File: src/rtl/la_pkg.sv
// Shared types and constants for the la_capture logic analyser.
package la_pkg;

   // Capture sequencer states
   typedef enum logic [2:0] {
      IDLE,
      PRETRIG,
      WAIT_TRIG,
      POSTTRIG,
      DUMP
   } state_t;

   // Byte handshake phases used while dumping to uart_tx
   typedef enum logic [1:0] {
      PH_SEND,
      PH_WAIT_HI,
      PH_WAIT_LO
   } phase_t;

   // Marker byte sent ahead of every dump
   localparam logic [7:0] HEADER_BYTE = 8'hA5;

   // Number of UART bytes needed to carry one sample
   function automatic int bytesPerSample(input int channels);
      return channels / 8;
   endfunction

endpackage

File: src/rtl/la_sample_ram.sv
// Simple dual-port sample buffer with registered read (iCE40 BRAM friendly).
module la_sample_ram #(
   parameter int WIDTH = 8,
   parameter int DEPTH = 256
) (
   input  logic                     clk,
   input  logic                     i_wrEn,
   input  logic [$clog2(DEPTH)-1:0] i_wrAddr,
   input  logic [WIDTH-1:0]         i_wrData,
   input  logic [$clog2(DEPTH)-1:0] i_rdAddr,
   output logic [WIDTH-1:0]         o_rdData
);

   logic [WIDTH-1:0] r_mem [DEPTH];
   logic [WIDTH-1:0] r_rdData;

   // Write port plus one-cycle-latency read port; contents are never reset
   always_ff @(posedge clk) begin
      if (i_wrEn) begin
         r_mem[i_wrAddr] <= i_wrData;
      end
      r_rdData <= r_mem[i_rdAddr];
   end

   assign o_rdData = r_rdData;

endmodule

File: src/rtl/la_capture.sv
// Logic analyser core: samples probe pins into a circular buffer around a
// masked trigger, then streams header + buffer (oldest first) to uart_tx.
module la_capture
   import la_pkg::*;
#(
   parameter int CHANNELS = 8,
   parameter int DEPTH    = 256,
   parameter int PRE_TRIG = 64,
   parameter int DIV_W    = 16
) (
   input  logic                clk,
   input  logic                rst_n,
   input  logic [CHANNELS-1:0] probe,
   input  logic                arm,
   input  logic [DIV_W-1:0]    sample_div,
   input  logic [CHANNELS-1:0] trig_mask,
   input  logic [CHANNELS-1:0] trig_value,
   output logic [7:0]          tx_data,
   output logic                tx_data_valid,
   input  logic                transmitting,
   output logic                busy,
   output logic                triggered
);

   localparam int AW       = $clog2(DEPTH);
   localparam int CW       = AW + 1;
   localparam int BPS      = bytesPerSample(CHANNELS);
   localparam int BW       = (BPS > 1) ? $clog2(BPS) : 1;
   localparam int POST_LEN = DEPTH - PRE_TRIG;

   state_t r_state, w_stateNext;
   phase_t r_phase, w_phaseNext;

   logic [CHANNELS-1:0]     r_probeMeta, r_probeSync;
   logic                    r_armPrev;
   logic [DIV_W-1:0]        r_divCnt;
   logic [AW-1:0]           r_wrPtr, r_rdPtr;
   logic [CW-1:0]           r_sampleCnt, r_dumpCnt;
   logic                    r_triggered;
   logic                    r_headerPending;
   logic [BW-1:0]           r_byteIdx;
   logic [7:0]              r_txData;
   logic                    r_txValid;

   logic                    w_armRise, w_capturing, w_strobe, w_match;
   logic                    w_wrEn, w_trigHit, w_send, w_dumpEnter, w_allSent;
   logic [CHANNELS-1:0]     w_rdData;
   logic [BPS-1:0][7:0]     w_rdBytes;
   logic [7:0]              w_curByte;

   assign w_armRise   = arm & ~r_armPrev;
   assign w_capturing = (r_state == PRETRIG) || (r_state == WAIT_TRIG) || (r_state == POSTTRIG);
   assign w_strobe    = w_capturing && (r_divCnt == sample_div);
   assign w_match     = ((r_probeSync ^ trig_value) & trig_mask) == '0;
   assign w_allSent   = !r_headerPending && (r_dumpCnt == CW'(DEPTH));
   assign w_rdBytes   = w_rdData;
   assign w_curByte   = r_headerPending ? HEADER_BYTE : w_rdBytes[r_byteIdx];

   la_sample_ram #(
      .WIDTH (CHANNELS),
      .DEPTH (DEPTH)
   ) u_ram (
      .clk      (clk),
      .i_wrEn   (w_wrEn),
      .i_wrAddr (r_wrPtr),
      .i_wrData (r_probeSync),
      .i_rdAddr (r_rdPtr),
      .o_rdData (w_rdData)
   );

   // State and dump-phase registers
   always_ff @(posedge clk) begin
      if (!rst_n) begin
         r_state <= IDLE;
         r_phase <= PH_SEND;
      end else begin
         r_state <= w_stateNext;
         r_phase <= w_phaseNext;
      end
   end

   // Next-state logic plus the write/trigger/send strobes it implies
   always_comb begin
      w_stateNext = r_state;
      w_phaseNext = PH_SEND;
      w_wrEn      = 1'b0;
      w_trigHit   = 1'b0;
      w_send      = 1'b0;
      case (r_state)
         IDLE: begin
            if (w_armRise) begin
               w_stateNext = (PRE_TRIG == 0) ? WAIT_TRIG : PRETRIG;
            end
         end
         PRETRIG: begin
            if (w_strobe) begin
               w_wrEn = 1'b1;
               if (r_sampleCnt == CW'(PRE_TRIG - 1)) begin
                  w_stateNext = WAIT_TRIG;
               end
            end
         end
         WAIT_TRIG: begin
            if (w_strobe) begin
               w_wrEn = 1'b1;
               if (w_match) begin
                  w_trigHit   = 1'b1;
                  w_stateNext = (POST_LEN == 1) ? DUMP : POSTTRIG;
               end
            end
         end
         POSTTRIG: begin
            if (w_strobe) begin
               w_wrEn = 1'b1;
               if (r_sampleCnt == CW'(POST_LEN - 1)) begin
                  w_stateNext = DUMP;
               end
            end
         end
         DUMP: begin
            w_phaseNext = r_phase;
            case (r_phase)
               PH_SEND: begin
                  if (!transmitting) begin
                     w_send      = 1'b1;
                     w_phaseNext = PH_WAIT_HI;
                  end
               end
               PH_WAIT_HI: begin
                  if (transmitting) begin
                     w_phaseNext = PH_WAIT_LO;
                  end
               end
               PH_WAIT_LO: begin
                  if (!transmitting) begin
                     w_phaseNext = PH_SEND;
                     if (w_allSent) begin
                        w_stateNext = IDLE;
                     end
                  end
               end
               default: w_phaseNext = PH_SEND;
            endcase
         end
         default: w_stateNext = IDLE;
      endcase
   end

   assign w_dumpEnter = (r_state != DUMP) && (w_stateNext == DUMP);

   // Probe synchroniser and arm edge detector; arm history starts high so a
   // level held through reset does not look like a fresh edge
   always_ff @(posedge clk) begin
      if (!rst_n) begin
         r_probeMeta <= '0;
         r_probeSync <= '0;
         r_armPrev   <= 1'b1;
      end else begin
         r_probeMeta <= probe;
         r_probeSync <= r_probeMeta;
         r_armPrev   <= arm;
      end
   end

   // Sample-rate divider, held at zero outside the capture states
   always_ff @(posedge clk) begin
      if (!rst_n) begin
         r_divCnt <= '0;
      end else if (!w_capturing || w_strobe) begin
         r_divCnt <= '0;
      end else begin
         r_divCnt <= r_divCnt + DIV_W'(1);
      end
   end

   // Write pointer, pre/post sample counter and the triggered flag
   always_ff @(posedge clk) begin
      if (!rst_n) begin
         r_wrPtr     <= '0;
         r_sampleCnt <= '0;
         r_triggered <= 1'b0;
      end else begin
         if (r_state == IDLE) begin
            r_wrPtr     <= '0;
            r_sampleCnt <= '0;
         end else if (w_wrEn) begin
            r_wrPtr <= r_wrPtr + AW'(1);
            if (w_trigHit) begin
               r_sampleCnt <= CW'(1);
            end else if (r_state != WAIT_TRIG) begin
               r_sampleCnt <= r_sampleCnt + CW'(1);
            end
         end
         if (w_stateNext == IDLE) begin
            r_triggered <= 1'b0;
         end else if (w_trigHit) begin
            r_triggered <= 1'b1;
         end
      end
   end

   // Dump sequencing: header first, then samples LSB byte first from the
   // oldest entry; the read address moves right after a sample's last byte
   // so the RAM output is settled long before the next send
   always_ff @(posedge clk) begin
      if (!rst_n) begin
         r_rdPtr         <= '0;
         r_headerPending <= 1'b0;
         r_byteIdx       <= '0;
         r_dumpCnt       <= '0;
         r_txData        <= '0;
         r_txValid       <= 1'b0;
      end else begin
         r_txValid <= 1'b0;
         if (w_dumpEnter) begin
            r_rdPtr         <= r_wrPtr + AW'(1);
            r_headerPending <= 1'b1;
            r_byteIdx       <= '0;
            r_dumpCnt       <= '0;
         end else if (w_send) begin
            r_txValid <= 1'b1;
            r_txData  <= w_curByte;
            if (r_headerPending) begin
               r_headerPending <= 1'b0;
            end else if (r_byteIdx == BW'(BPS - 1)) begin
               r_byteIdx <= '0;
               r_rdPtr   <= r_rdPtr + AW'(1);
               r_dumpCnt <= r_dumpCnt + CW'(1);
            end else begin
               r_byteIdx <= r_byteIdx + BW'(1);
            end
         end
      end
   end

   assign tx_data       = r_txData;
   assign tx_data_valid = r_txValid;
   assign busy          = (r_state != IDLE);
   assign triggered     = r_triggered;

endmodule

File: config.mk
export PLATFORM = asap7
export DESIGN_NAME = la_capture
export DESIGN_NICKNAME = d
export VERILOG_FILES = /design/src/rtl/la_pkg.sv /design/src/rtl/la_sample_ram.sv /design/src/rtl/la_capture.sv
export SDC_FILE = /design/constraint.sdc
export NUM_CORES = 2
export LEC_CHECK = 0
export ABC_AREA = 1
export BUFFER_PORTS_ARGS = -buffer_cell BUFx2_ASAP7_75t_R
export CORE_MARGIN = 1.2
export CORE_UTILIZATION = 66
export CORNER = TC
export CTS_CLUSTER_DIAMETER = 15
export DETAILED_ROUTE_END_ITERATION = 7
export GPL_TIMING_DRIVEN = 0
export PLACE_DENSITY = 0.85
export RECOVER_POWER = 25
export SYNTH_ARGS = -nofsm -noshare
export SYNTH_HDL_FRONTEND = slang
export SYNTH_SLANG_ARGS = --single-unit
File: constraint.sdc
# times in ps, capacitances in fF
create_clock -name clk -period 740 [get_ports clk]
set_input_delay 37 -clock clk [delete_from_list [all_inputs] [get_ports clk]]
set_output_delay 37 -clock clk [all_outputs]
set_load 5 [all_outputs]
==> metrics.md <==
| Metric | Value |
|---|---|
| Syn Area/Cell | between 0.1 and 0.15 sq um |
| Post-layout min period | between 600 and 700 ps |
| Hold Startpoint | probe[7] |
| Largest net degree at the start of global routing | 27 |
| Synth Register Bits | 2139 |
| Critical-path cell list | BUFx2, BUFx2, BUFx2, BUFx2, OAI21x1, AOI21x1, OAI21x1, AOI21x1, OAI21x1, AOI21x1, OAI21x1, NAND2x1 |
| Area Growth Syn to Fin | 5.31% |
| Overall routed net length | between 70000 and 80000 um |
| Post-synth top cells | OAI21x1, DFFHQNx1, NOR2x1 |
| Tcrit/Tclk final | 0.846 |
| Max Clock Skew | approximately 18 ps |
| Clk root buf | BUFx16f |
| CTS clk-pin slew, worst paths | about 18 ps |
| Buffers on Ports | 53 |
| Die height | ~53 um |
| First-pass GRT wire length | between 90000 and 100000 um |
| FMAX | between 1500 and 2000 MHz |
| Hold crit path type | in -> reg |
| Vias per Instance | ~11 |
| M4 GRT Util | 0.299 |
| Fin nets | 13400 |
| Slew Viols, Final | 0 |
| Via count | ~150k |
| Most Used Layer, Global Route | M2 |
| Fin. Hold Viols | 0 |
| Cts bufs inserted | 114 |
| Drt wl/cell | 5.56 um |
| Post-synth top area cell | DFFHQNx1 |
| Maxcap violations | 0 |
| Critical Path Start Type | flip-flop |
| Die width | between 50 and 60 um |
| Crit path DAT | 723 ps |
| Post-Place Setup Slack | between 150 and 200 ps |
| Boundary pin count | 55 |
| Post-synth cell types | 40 |
| CP peak stage delay | 96 ps |
| CTS resizes | 0 |
| CTS tree | built |
| M2 GRT Util | 0.540 |
| Core region area | 2540 sq um |
| Overflow left after global routing | 0 |
| Net Count, Synth | about 13000 |
| Crit-path slowest cell | BUFx2 |
| Max H-tree Level | 3 |
| Synth top area cells | DFFHQNx1, OAI21x1, NOR2x1 |
| Row count | 186 |
| Top-area cell type share of the netlist area | 0.370 |
| Vias in the first global route | 115000 |
| Starting Density | 0.665 |
| GRT Util Overall | 0.321 |
| Slew @ Worst Pin | between 300 and 400 ps |
| M3 Use GR | 0.536 |
| GPL Wtd Cong | 0.855 |
| CP startpoint | r_rdPtr[0]$_SDFFE_PN0P_ |
| Clock buffer depth | 3 |
| DRC | 0 |
| Synth warnings | 1 |
| FF-to-FF Start | r_rdPtr[0]$_SDFFE_PN0P_ |
| Setup TNS | 0 ps |
| Post-route cell area | approximately 1800 sq um |
| Initial DRC Count | roughly 4000 |
| Post-DP HPWL | approximately 55000 um |
| Sequential share of the synthesized area | 0.370 |
| Crit path max fanout | 10 |
| Diodes inserted | 0 |
| Leakage power | 1850 nW |
| Sink Count | ~2100 |
| Fraction of layout cells with a size suffix above 1 | 0.168 |
| Final ANT Viol Nets | 0 |
| Final-report setup violation count | 0 |
| Max_slew headroom | 0.00508 |
| Placed inst area | 1710 sq um |
| CP Capture Type | flip-flop |
| Primary FF master, synth | DFFHQNx1 |
| Worst vdd ir | about 0.0038 V |
| Crit Path Class | reg -> reg |
| Die area | about 2800 sq um |
| Status | completed |
| Final WS setup | between 100 and 150 ps |
| CP required | about 840 ps |
| Post-synthesis cell area | 1690 sq um |
| Tot Pwr | around 0.007 W |
| Asr flop ratio synth | 0 |
| DR pass1 iterations | 8 |
| Power Density | 3830 nW/um^2 |
| RSZ-0062 raised after global routing | no |
| Count leader, synth | OAI21x1 |
| Clk Latency, worst-skew pair | ~120 ps |
| Post-Syn Instances | around 13000 |
[cells in the final DEF (no fill, tap or decap), types with 8 or more instances in the layout]
master / n
OA21x2: 597
INVx1: 1070
AOI21x1: 985
AND3x1: 61
XOR2x2: 27
OAI21x1: 3519
AO21x1: 566
INVx3: 14
OR3x1: 14
NOR3x1: 9
BUFx16f: 9
BUFx4: 25
AND2x2: 55
AOI22x1: 8
BUFx2: 1069
NOR2x2: 15
INVx2: 9
AND4x1: 10
INVx5: 9
DFFHQNx1: 2139
XNOR2x2: 9
NAND3x1: 13
BUFx3: 89
BUFx4f: 25
NOR2x1: 2142
BUFx6f: 44
NAND2x1: 659
BUFx24: 120
BUFx10: 22
BUFx5: 17
NAND2x2: 96
[per-stage QoR]
stage	instances	util	hold slack [ps]
final	14000	0.701	22.7
after global routing	14000	0.701	18.2
after CTS	14000	0.702	5.14
after detailed placement	13800	0.673	49.2
after global placement	13800	0.673	49.0
after floorplan	13200	-	43.0
[logic make-up (layout without fill, tap and decap cells)]
| kind of cell | count (synthesis) | in the layout | share of synthesized area |
|---|---|---|---|
| AND/OR/NAND/NOR | 3082 | 3082 | 0.166 |
| XOR/XNOR | 36 | 36 | 0.00342 |
| buffers and inverters | 2209 | 2538 | 0.0817 |
| flip-flops | 2139 | 2139 | 0.370 |
| AO/OA/AOI/OAI | 5691 | 5691 | 0.379 |
[sequential cells by signal, indices dropped and copies added (netlist names)]
| name | flops |
|---|---|
| r_rdPtr | 8 |
| tx_data_valid | 1 |
| r_probeMeta | 8 |
| triggered | 1 |
| r_probeSync | 8 |
| r_dumpCnt | 9 |
| r_armPrev | 1 |
| tx_data | 8 |
| r_phase | 2 |
| r_wrPtr | 8 |
| r_sampleCnt | 9 |
| r_state | 3 |
| r_headerPending | 1 |
| u_ram.o_rdData | 8 |
| r_divCnt | 16 |
| u_ram.r_mem | 2048 |
[critical path, delay by kind of cell (launching register included)]
kind | cells | cell delay [ps]
AO/OA/AOI/OAI | 7 | 171
buffers and inverters | 4 | 271
flip-flops | 1 | 68
AND/OR/NAND/NOR | 1 | 33
[where the power goes]
part	total [W]	leakage (nW)	switching, W	internal (W)
Combinational	0.000127	1290	0.0000998	0.0000257
Sequential	0.00341	460	0.000000654	0.00341
Clock	0.00327	105	0.00135	0.00192
[repair_timing]
item / 4_1_cts / 5_1_grt
setup buffers: 0 / 0
endpoints found under the hold margin: 53 / 0
hold buffers: 59 / 0
[routing by layer]
layer  routed length (um)  vias to the layer above
M1                      -                    43700
M2                  16100                    75100
M3                  30100                    20400
M4                  19700                     6612
M5                   9820                     1691
M6                   2250                      125
M7                    139                        -
[layout make-up]
class / instances / area [sq um]
Buffer: 1130 / 89.3
Clock buffer: 182 / 63.0
Clock inverter: 35 / 4.86
Fill cell: 12600 / 759
Inverter: 1079 / 47.3
Multi-Input combinational cell: 8809 / 924
Sequential cell: 2139 / 624
Tap cell: 560 / 16.3
Timing Repair Buffer: 112 / 8.16
[final timing paths]
kind | endpoint | slack, ps | depth (start not counted)
worst max-delay path | u_ram.o_rdData[5]$_DFF_P_ | 114 | 12
worst min-delay path | r_probeMeta[7]$_SDFF_PN0_ | 23 | 7
worst max register to register | u_ram.o_rdData[5]$_DFF_P_ | 114 | 12
worst min register to register | r_probeSync[4]$_SDFF_PN0_ | 45 | 1
Power figures use the tool's default switching activity.
